--- src/rtl/logic_op_sequencer.sv ---
// logic_op_sequencer: issues one command at a time to a fixed-latency logic unit and returns its result with flags
module logic_op_sequencer #(
  parameter int WIDTH = 16,
  parameter int LU_LATENCY = 1
) (
  input  logic             clk,
  input  logic             rst,
  input  logic             cmd_valid,
  output logic             cmd_ready,
  input  logic [2:0]       cmd_op,
  input  logic [WIDTH-1:0] cmd_a,
  input  logic [WIDTH-1:0] cmd_b,
  output logic [WIDTH-1:0] lu_a,
  output logic [WIDTH-1:0] lu_b,
  output logic [2:0]       lu_op,
  input  logic [WIDTH-1:0] lu_result,
  output logic             rsp_valid,
  input  logic             rsp_ready,
  output logic [WIDTH-1:0] rsp_data,
  output logic             rsp_zero,
  output logic             rsp_parity,
  output logic             rsp_err
);
  typedef enum logic [1:0] {IDLE, WAIT, RESP} state_t;
  localparam logic [3:0] LAT = LU_LATENCY[3:0];
  state_t state, state_nx;
  logic [3:0] cnt;
  logic accept, illegal;
  assign cmd_ready = state == IDLE;
  assign rsp_valid = state == RESP;
  assign accept = cmd_valid & cmd_ready;
  assign illegal = cmd_op[2] & cmd_op[1];
  assign rsp_zero = rsp_data == '0;
  assign rsp_parity = ^rsp_data;
  always_comb begin
    state_nx = state;
    state_nx = accept ? (illegal ? RESP : WAIT) :
               (state == WAIT && cnt == 4'd0) ? RESP :
               (state == RESP && rsp_ready) ? IDLE : state;
  end
  always_ff @(posedge clk or posedge rst)
    if (rst) state <= IDLE;
    else state <= state_nx;
  // Operand registers only move on a legal accept, so the unit sees stable inputs until the next command
  always_ff @(posedge clk or posedge rst)
    if (rst) begin
      lu_a <= '0;
      lu_b <= '0;
      lu_op <= '0;
      cnt <= '0;
      rsp_data <= '0;
      rsp_err <= 1'b0;
    end else if (accept && illegal) begin
      rsp_data <= '0;
      rsp_err <= 1'b1;
    end else if (accept) begin
      lu_a <= cmd_a;
      lu_b <= cmd_b;
      lu_op <= cmd_op;
      cnt <= LAT;
    end else if (state == WAIT) begin
      if (cnt != 4'd0) cnt <= cnt - 4'd1;
      else begin
        rsp_data <= lu_result;
        rsp_err <= 1'b0;
      end
    end
endmodule

--- config.mk ---
export PLATFORM = ihp-sg13g2
export DESIGN_NAME = logic_op_sequencer
export DESIGN_NICKNAME = d
export VERILOG_FILES = /design/src/rtl/logic_op_sequencer.sv
export SDC_FILE = /design/constraint.sdc
export NUM_CORES = 1
export LEC_CHECK = 0
export BUFFER_PORTS_ARGS = -buffer_cell sg13g2_buf_4
export CAP_MARGIN = 0
export CORE_MARGIN = 20
export CORE_UTILIZATION = 25
export DETAILED_ROUTE_END_ITERATION = 10
export SYNTH_ARGS = -nofsm -noshare
export SYNTH_HDL_FRONTEND = slang
export SYNTH_SLANG_ARGS = --single-unit
--- constraint.sdc ---
create_clock -name clk -period 4 [get_ports clk]
set_input_delay 0.2 -clock clk [delete_from_list [all_inputs] [get_ports clk]]
set_output_delay 0.2 -clock clk [all_outputs]
set_load 0.01 [all_outputs]
==> results.py, run 1 <==
metrics = {
    "run_status": {
        "status": "finished, violations left",
        "violations": "max-fanout violations",
    },
    "critical_path": {
        "cp_top_family": "XOR/XNOR gates",
        "path_cells": "xor2_1 > xnor2_1 > xnor2_1 > xnor2_1 > buf_4",
        "max_stage_delay_ns": 0.22,
        "worstPathMaxFanout": 4,
        "reg2reg_slack_ns": 2.75,
        "r2r-start": "state[0]",
        "crit_arrival_ns": 1.17,
        "path_class": "register to output pin",
        "path_buf_inv": 1,
        "cp-end-kind": "output pin",
        "setup.worst_path.start": "rsp_data[2]",
        "cp_common_cell": "xnor2_1",
        "critPathRequiredTime_ns": 3.80,
        "cp-start-kind": "register",
        "slowest_stage": "dfrbpq_1",
    },
    "clocking": {
        "clockBufferDepth": 2,
        "cts.htree.levels": 4,
        "cts_made_buffers": 17,
        "post_cts_resized": 0,
        "clkLatencyLatePin_ns": 0.33,
        "ctsHoldBuffers": 0,
        "cts_tree": "done",
        "postCtsSetupRepairBufs": 0,
        "clock_sinks": 58,
        "path_clk_slew_ns": 0.03,
        "cts-root-buf": "buf_4",
    },
    "detailed_routing": {
        "metal4_length_um": 36,
        "drt_pre_antenna_iters": 4,
        "routed_wirelength_um": 10030,
        "wl_per_cell_um": 28.73,
        "metal3_length_um": 4096,
        "drt-metal2-wl_um": 5893,
        "avgViaCountPerCell": 5.341,
        "vias": 1864,
        "postRouteAntennaNets": 0,
        "route.detailed.drc": 0,
        "first_iter_violations": 42,
    },
    "synth": {
        "synth_area_mm2": 0.004527,
        "synth_xor_area_frac": 0.04810,
        "syn_inst": 206,
        "ys_warn_count": 1,
        "synth.mux.area_fraction": 0.1363,
        "avgSynthCellArea_um2": 21.98,
        "synthSimpleGateAreaFrac": 0.09499,
        "synthesis.nets": 261,
        "synth-compound-area-share": 0.04448,
        "synth-seq-cells": 58,
        "synth_comb_area_leader": "multiplexers",
        "ys_types": 26,
        "ys_seq_area_frac": 0.6277,
    },
    "power": {
        "leakage_nw": 721.9,
        "powerDensity_mw_per_mm2": 203.7,
        "power.clock.fraction": 0.356,
        "power_frac_comb": 0.063,
        "swShare": 0.1555,
        "power.internal_mw": 1.133,
        "power_frac_seq": 0.582,
        "p_switching_mw": 0.2087,
        "ir_worst_vdd_mv": 1.286,
    },
    "timing": {
        "slew_headroom": 0.8768,
        "drv_fanout": 1,
        "rsz0062_at_grt": "no",
        "skew_ns": 0.003045,
        "drv_slew": 0,
        "fmax_mhz": 730.3,
        "worst_pin_slew_ns": 0.3088,
        "period_minus_slack_ns": 1.369,
        "fin_crit_sh": 0.3423,
        "finalSetupViolations": 0,
        "tns_ns": 0,
        "finalHoldViolCount": 0,
    },
    "cells_and_area": {
        "diodes": 0,
        "layout-drive-gt1-share": 0.3668,
        "syn_to_final_growth_pct": 45.53,
        "fillCellCount": 1085,
        "nNetsFinal": 400,
        "utilization": 0.3814,
        "fin_area_mm2": 0.006588,
    },
    "die": {
        "coreArea_mm2": 0.01727,
        "start_util": 0.2621,
        "die_x_um": 174.6,
        "num_io_pins": 111,
        "taps": 0,
        "die_area_mm2": 0.03047,
        "rows": 34,
        "die_y_um": 174.6,
    },
    "global_routing": {
        "grt_usage": 0.04539,
        "overflow": 0,
        "grt_max_degree": 17,
        "grt_pass1_vias": 2075,
        "grt_pass1_wl_um": 14960,
        "antenna_found_initial": 0,
    },
    "placement": {
        "place_area_mm2": 0.006164,
        "numPortBuffers": 110,
        "dp_hpwl_um": 8280,
        "gp_congestion": 0.5342,
    },
    "run": {
        "cap_viol_max_count": 0,
    },
    "worst_hold_path": {
        "hp-start": "lu_result[15]",
        "hp-class": "primary input to register",
    },
}
[worst paths after layout]
| check | cells past startpoint | to |
|---|---|---|
| worst max-delay path | 5 | rsp_parity |
| worst min-delay path | 3 | rsp_data[15] |
| worst max register to register | 6 | rsp_data[7] |
| worst min register to register | 2 | rsp_err |
| max in group asynchronous | 5 | lu_b[13] |
| min in group asynchronous | 2 | lu_b[7] |
[kinds of logic after synthesis]
logic type,Yosys count
AO/OA/AOI/OAI,22
AND/OR/NAND/NOR,46
buffers and inverters,31
flip-flops,58
multiplexers,34
XOR/XNOR,15
[power groups by stage]
| stage | Sequential, mW | Combinational (mW) | Clock [mW] |
|---|---|---|---|
| 5_1_grt | 0.781 | 0.0916 | 0.518 |
| 4_1_cts | 0.781 | 0.0863 | 0.490 |
| 2_1_floorplan | 0.789 | 0.0284 | 0 |
| 3_3_place_gp | 0.788 | 0.0850 | 0 |
| 3_5_place_dp | 0.788 | 0.0859 | 0 |
| 6_report | 0.781 | 0.0840 | 0.477 |
[synthesized netlist by cell type]
master / instances / share of area
dfrbpq_1: 58 / 0.63
mux2_1: 34 / 0.14
inv_1: 21 / 0.025
o21ai_1: 20 / 0.040
nand3_1: 18 / 0.036
xnor2_1: 14 / 0.045
nand2_1: 8 / 0.013
buf_2: 6 / 0.012
nor4_1: 5 / 0.012
buf_4: 3 / 0.0096
nand2b_1: 3 / 0.0060
or2_1: 2 / 0.0040
a21oi_1: 1 / 0.0020
a22oi_1: 1 / 0.0024
and2_1: 1 / 0.0020
and3_1: 1 / 0.0028
and4_1: 1 / 0.0032
buf_1: 1 / 0.0016
nand3b_1: 1 / 0.0028
nand4_1: 1 / 0.0024
nor2_1: 1 / 0.0016
nor2_2: 1 / 0.0024
nor2b_1: 1 / 0.0020
nor3_1: 1 / 0.0020
or3_1: 1 / 0.0028
xor2_1: 1 / 0.0032
[cell usage in the layout (no fill, tap or decap), drive strengths merged]
master    n
nor4      5
buf     147
xor2      1
or3       1
and2      1
and4      1
or2       2
xnor2    14
nand2b    3
nand4     1
nand3b    1
a21oi     1
o21ai    20
nor2b     1
inv      27
dfrbpq   58
mux2     34
a22oi     1
nor2      2
nand2     8
and3      1
nand3    18
nor3      1
[worst register-to-register path: stages (launching register included)]
cell and delay (ns):
dfrbpq_1 0.21, nor2_2 0.11, nand4_1 0.31, buf_1 0.19, buf_1 0.16, nand3_1 0.08
o21ai_1 0.06
[final cells by class]
cell class,count,area (um^2),area share
Sequential cell,58,2841,0.4313
Clock inverter,6,32.66,0.004957
Multi-Input combinational cell,117,1466,0.2225
Timing Repair Buffer,130,1742,0.2644
Inverter,21,114.3,0.01735
Clock buffer,17,391.9,0.05949
[per-stage QoR]
| step | hold slack [ns] | std cells | power, mW | setup slack, ns |
|---|---|---|---|---|
| floorplan | 0.2692 | 206 | 0.8174 | 2.575 |
| global placement | 0.2825 | 326 | 0.8731 | 2.766 |
| detailed placement | 0.2820 | 326 | 0.8739 | 2.734 |
| CTS | 0.03227 | 349 | 1.357 | 2.573 |
| global route | 0.01759 | 349 | 1.390 | 2.479 |
| finish | 0.04666 | 349 | 1.342 | 2.631 |
[registers in the layout, indices dropped and copies added, names as in the netlist]
register  cells
cnt           4
lu_a         16
lu_b         16
lu_op         3
rsp_data     16
rsp_err       1
state         2
[per-layer routing]
metal	global-route usage	up-vias	share of wire
Metal1	-	1027	-
Metal2	0.1212	827	0.59
Metal3	0.06683	10	0.41
Metal4	0	0	0.0036
Metal5	0	-	0
(Power assumes the default switching activity.)
==> inputs of run 2 (changes only) <==
Settings changed: ABC_AREA set to 1.
Clock period 4 ns to 1.4 ns, I/O delays scaled along.
==> results.py, run 2 <==
metrics = {
    "global_routing": {
        "overflow": 0,
        "grt_max_degree": 17,
        "antenna_found_initial": 0,
        "grt_pass1_vias": 2382,
        "grt_pass1_wl_um": 16330,
        "grt_usage": 0.04697,
    },
    "cells_and_area": {
        "final_common_cell": "buf_4",
        "final_cell_mix": "buf_4, dfrbpq_1, dlygate4sd3_1, mux2_1, nand2_1",
        "layout-drive-gt1-share": 0.3412,
        "nNetsFinal": 473,
        "fin_area_mm2": 0.007633,
        "fillCellCount": 1131,
        "syn_to_final_growth_pct": 58.52,
        "biggestRegsByFlops": "lu_a: 16 flops, lu_b: 16 flops, rsp_data: 16 flops",
        "diodes": 0,
    },
    "synth": {
        "synthDominantCellAreaShare": 0.5901,
        "ys_warn_count": 1,
        "synth.area.top_cells": "dfrbpq_1, mux2_1, nand2_1, xnor2_1, o21ai_1",
        "ys_types": 23,
        "synthTopCellsByCount": "dfrbpq_1, mux2_1, nand2_1",
        "syn_inst": 225,
        "synthFlopType": "dfrbpq_1",
        "synthesis.nets": 280,
        "synth-seq-cells": 58,
        "avgSynthCellArea_um2": 21.40,
        "yosys.area.top_type": "dfrbpq_1",
        "synth_area_mm2": 0.004815,
        "synth.most_common_cell": "dfrbpq_1",
        "ys_seq_area_frac": 0.5901,
    },
    "placement": {
        "gp_congestion": 0.5477,
        "numPortBuffers": 110,
        "place_area_mm2": 0.006343,
        "dp_hpwl_um": 8577,
    },
    "run_status": {
        "violations": "max-fanout violations",
        "status": "finished, violations left",
    },
    "timing": {
        "whs_ns": 0.1141,
        "finalHoldViolCount": 0,
        "period_minus_slack_ns": 1.265,
        "skew_ns": 0.004307,
        "fin_crit_sh": 0.9039,
        "slew_headroom": 0.9144,
        "fmax_mhz": 790.3,
        "drv_slew": 0,
        "rsz0062_at_grt": "no",
        "drv_fanout": 1,
        "tns_ns": 0,
        "worst_pin_slew_ns": 0.2146,
        "finalSetupViolations": 0,
    },
    "clocking": {
        "clkLatencyLatePin_ns": 0.33,
        "path_clk_slew_ns": 0.03,
        "cts_made_buffers": 17,
        "clock_sinks": 58,
        "cts.htree.levels": 4,
        "clockBufferDepth": 2,
        "cts-root-buf": "buf_4",
        "cts_tree": "done",
    },
    "power": {
        "swShare": 0.2565,
        "ir_worst_vdd_mv": 9.421,
        "powerDensity_mw_per_mm2": 1057,
        "p_total_mw": 8.070,
        "power.clock.fraction": 0.166,
        "p_switching_mw": 2.070,
        "power_frac_seq": 0.462,
        "leakage_nw": 773.1,
        "power.internal_mw": 5.999,
        "power_frac_comb": 0.372,
    },
    "detailed_routing": {
        "avgViaCountPerCell": 4.872,
        "first_iter_violations": 40,
        "drt-metal2-wl_um": 5778,
        "vias": 2056,
        "wl_per_cell_um": 25.60,
        "top_layer_used": "Metal4",
        "metal3_length_um": 5010,
        "metal4_length_um": 15,
        "postRouteAntennaNets": 0,
        "route.detailed.drc": 0,
        "routed_wirelength_um": 10810,
        "drt_pre_antenna_iters": 4,
    },
    "critical_path": {
        "max_stage_delay_ns": 0.22,
        "critPathRequiredTime_ns": 1.33,
        "worstPathMaxFanout": 4,
        "cp-end-kind": "output pin",
        "slowest_stage": "dfrbpq_1",
        "crit_arrival_ns": 1.20,
        "path_cells": "xnor2_1 > xor2_1 > xnor2_1 > nand2_1 > nand2_1 > buf_4",
        "path_buf_inv": 1,
        "cp_top_family": "XOR/XNOR gates",
        "cp-start-kind": "register",
        "path_class": "register to output pin",
    },
    "die": {
        "coreArea_mm2": 0.01881,
        "rows": 36,
        "taps": 0,
        "die_y_um": 178.8,
        "num_io_pins": 111,
        "start_util": 0.2560,
        "die_x_um": 178.8,
        "die_area_mm2": 0.03196,
    },
    "run": {
        "cap_viol_max_count": 0,
    },
    "worst_hold_path": {
        "hp-class": "primary input to async pin",
    },
}
run 2: cell count changes after synthesis, moves of 3 or more:
cell and change:
nor2_1 +10, nor4_1 -5, nand2_1 +26, nand2_2 +3
xor2_1 +5, nand3_1 -17, buf_4 -3, buf_8 +3
buf_16 +3, buf_2 -5
run 2: worst reg2reg max path: stages, from the launching register on:
cell,delay [ns]
dfrbpq_1,0.21
nor2_2,0.10
nand2_2,0.07
inv_2,0.06
nand2_2,0.17
buf_1,0.15
buf_4,0.12
mux2_1,0.14
run 2: kinds of logic after synthesis:
logic type,share of synthesized area
and+or+nand+nor,0.09947
DFF,0.5901
muxes,0.1319
buffers and inverters,0.07159
AOI/OAI and AO/OA,0.04672
xor gates and xnor gates,0.06029
run 2: timing repair:
item / in CTS / in global routing
resized for setup: 0 / 0
endpoints found under the hold margin: 52 / 1
hold buffers: 52 / 1
setup buffers: 0 / 0
run 2: final timing paths:
check,startpoint,depth (start not counted),to,slack (ns)
min in group clk,lu_result[11],4,rsp_data[11],0.29
worst max-delay path,rsp_data[9],6,rsp_parity,0.13
worst min register to register,cnt[3],2,cnt[3],0.29
worst max register to register,state[1],7,lu_b[10],0.26
max in group asynchronous,rst,4,rsp_data[14],0.85
worst min-delay path,rst,2,cnt[2],0.11
run 2: stage by stage:
step | cells | utilization | setup WS (ns)
3_5_place_dp | 346 | 0.3372 | 0.2393
6_report | 422 | 0.4058 | 0.1346
5_1_grt | 422 | 0.4058 | 0.01606
2_1_floorplan | 225 | - | 0.1051
4_1_cts | 421 | 0.4049 | 0.09932
3_3_place_gp | 346 | 0.3372 | 0.2517
run 2: cell type report:
class / instances / area (um^2) / area share
Inverter: 22 / 128.8 / 0.01688
Timing Repair Buffer: 181 / 2609 / 0.3418
Clock buffer: 17 / 391.9 / 0.05134
Clock inverter: 6 / 32.66 / 0.004279
Sequential cell: 58 / 2841 / 0.3722
Multi-Input combinational cell: 138 / 1629 / 0.2135
run 2: per-layer routing:
layer | up-vias | track usage
Metal5 | - | 0
Metal4 | 0 | 0
Metal3 | 6 | 0.07931
Metal2 | 882 | 0.1121
Metal1 | 1168 | -
run 2: power groups by stage:
stage	logic [mW]	clock network, mW	registers (mW)
after global placement	2.91	0	3.75
final	3.00	1.34	3.73
after detailed placement	2.95	0	3.75
after floorplan	1.52	0	3.80
after CTS	3.05	1.38	3.74
after global routing	3.27	1.45	3.82
==> inputs of run 3 (changes only) <==
Settings changed: CORE_UTILIZATION 25 to 35.
==> results.py, run 3 (synthesis results as in run 2) <==
metrics = {
    "critical_path": {
        "critPathRequiredTime_ns": 1.33,
        "reg2reg_slack_ns": 0.33,
        "cp_top_family": "XOR/XNOR gates",
        "max_stage_delay_ns": 0.23,
        "worstPathMaxFanout": 4,
        "crit_arrival_ns": 1.20,
        "cp-end-kind": "output pin",
        "cp-start-kind": "register",
        "slowest_stage": "dfrbpq_1",
        "path_class": "register to output pin",
        "path_buf_inv": 1,
        "path_cells": "xor2_1 > xnor2_1 > xnor2_1 > nand2_1 > nand2_1 > buf_4",
    },
    "global_routing": {
        "grt_max_degree": 17,
        "grt_pass1_vias": 2345,
        "antenna_found_initial": 0,
        "grt_usage": 0.06249,
        "grt_pass1_wl_um": 16390,
        "overflow": 0,
    },
    "timing": {
        "worst_pin_slew_ns": 0.2248,
        "finalSetupViolations": 0,
        "fin_crit_sh": 0.9089,
        "slew_headroom": 0.9103,
        "fmax_mhz": 785.9,
        "fin_ws_ns": 0.1276,
        "drv_fanout": 1,
        "drv_slew": 0,
        "rsz0062_at_grt": "no",
        "tns_ns": 0,
        "whs_ns": 0.005638,
        "period_minus_slack_ns": 1.272,
        "skew_ns": 0.002541,
        "finalHoldViolCount": 0,
    },
    "clocking": {
        "cts_tree": "done",
        "cts.htree.levels": 4,
        "clockBufferDepth": 2,
        "ctsHoldBuffers": 52,
        "post_cts_resized": 0,
        "postCtsSetupRepairBufs": 0,
        "cts-root-buf": "buf_4",
        "clock_sinks": 58,
        "clkLatencyLatePin_ns": 0.33,
        "cts_made_buffers": 17,
        "path_clk_slew_ns": 0.03,
    },
    "cells_and_area": {
        "fin_cells": 424,
        "fillCellCount": 678,
        "biggestRegsByFlops": "lu_a: 16 flops, lu_b: 16 flops, rsp_data: 16 flops",
        "final_cell_mix": "buf_4, dfrbpq_1, dlygate4sd3_1, mux2_1, nand2_1",
        "nNetsFinal": 475,
        "layout-drive-gt1-share": 0.3349,
        "diodes": 0,
        "utilization": 0.5745,
        "syn_to_final_growth_pct": 58.44,
        "final_common_cell": "buf_4",
        "fin_area_mm2": 0.007630,
    },
    "worst_hold_path": {
        "hp-class": "primary input to register",
    },
    "die": {
        "num_io_pins": 111,
        "die_y_um": 157.3,
        "start_util": 0.3626,
        "die_area_mm2": 0.02474,
        "coreArea_mm2": 0.01328,
        "die_x_um": 157.3,
        "taps": 0,
        "rows": 30,
    },
    "detailed_routing": {
        "wl_per_cell_um": 25.49,
        "vias": 2062,
        "route.detailed.drc": 0,
        "routed_wirelength_um": 10810,
        "avgViaCountPerCell": 4.863,
        "first_iter_violations": 49,
        "postRouteAntennaNets": 0,
        "drt_pre_antenna_iters": 4,
    },
    "power": {
        "swShare": 0.2555,
        "power_frac_comb": 0.371,
        "p_switching_mw": 2.057,
        "powerDensity_mw_per_mm2": 1055,
        "power_frac_seq": 0.463,
        "p_total_mw": 8.052,
        "power.internal_mw": 5.995,
        "ir_worst_vdd_mv": 21.38,
        "leakage_nw": 431.8,
        "power.clock.fraction": 0.166,
    },
    "run_status": {
        "violations": "max-fanout violations",
        "status": "finished, violations left",
    },
    "placement": {
        "dp.cells": 349,
        "place_area_mm2": 0.006356,
        "dp_hpwl_um": 8130,
        "gp_congestion": 0.5703,
        "numPortBuffers": 110,
        "pre_cts_ws_ns": 0.3283,
    },
    "run": {
        "cap_viol_max_count": 0,
    },
}
[run 3: cell count changes in the layout (fill, tap and decap cells not counted)]
cell | before | now
buf_1 | 12 | 17
buf_2 | 5 | 4
buf_4 | 112 | 111
dlygate4sd3_1 | 53 | 52
[run 3: worst paths after layout]
check	cells after the start	start	to
max	6	rsp_data[14]	rsp_parity
min	4	cmd_valid	rsp_err
max reg2reg	6	state[1]	lu_b[5]
min reg2reg	2	cnt[3]	cnt[3]
max in group asynchronous	4	rst	lu_b[5]
min in group asynchronous	2	rst	lu_a[10]
[run 3: cell type report]
cell class                 instances  area, um^2  share of cell area
clock inverter                     6       32.66            0.004281
clock buffer                      17       391.9             0.05137
multi-input combinational        138        1629              0.2136
inverter                          22       128.8             0.01688
timing repair buffer             183        2605              0.3415
sequential                        58        2841              0.3724
[run 3: power by group through the flow]
stage | Sequential [mW] | Clock, mW | Combinational (mW)
global placement | 3.75 | 0 | 2.88
finish | 3.73 | 1.34 | 2.98
detailed placement | 3.75 | 0 | 2.93
CTS | 3.74 | 1.37 | 3.02
global route | 3.81 | 1.44 | 3.28
floorplan | 3.80 | 0 | 1.52
[run 3: worst reg2reg max path: stages, from the launching register on]
cell and delay (ns):
dfrbpq_1 0.20, nor2_2 0.08, nand2_2 0.07, inv_2 0.05, nand2_2 0.14, buf_1 0.22, mux2_1 0.18
[run 3: routing by layer]
metal | routed length [um] | global-route usage | up-vias
Metal5 | 0 | 0 | -
Metal4 | 45 | 0 | 0
Metal3 | 5079 | 0.1021 | 4
Metal2 | 5684 | 0.1537 | 886
Metal1 | - | - | 1172
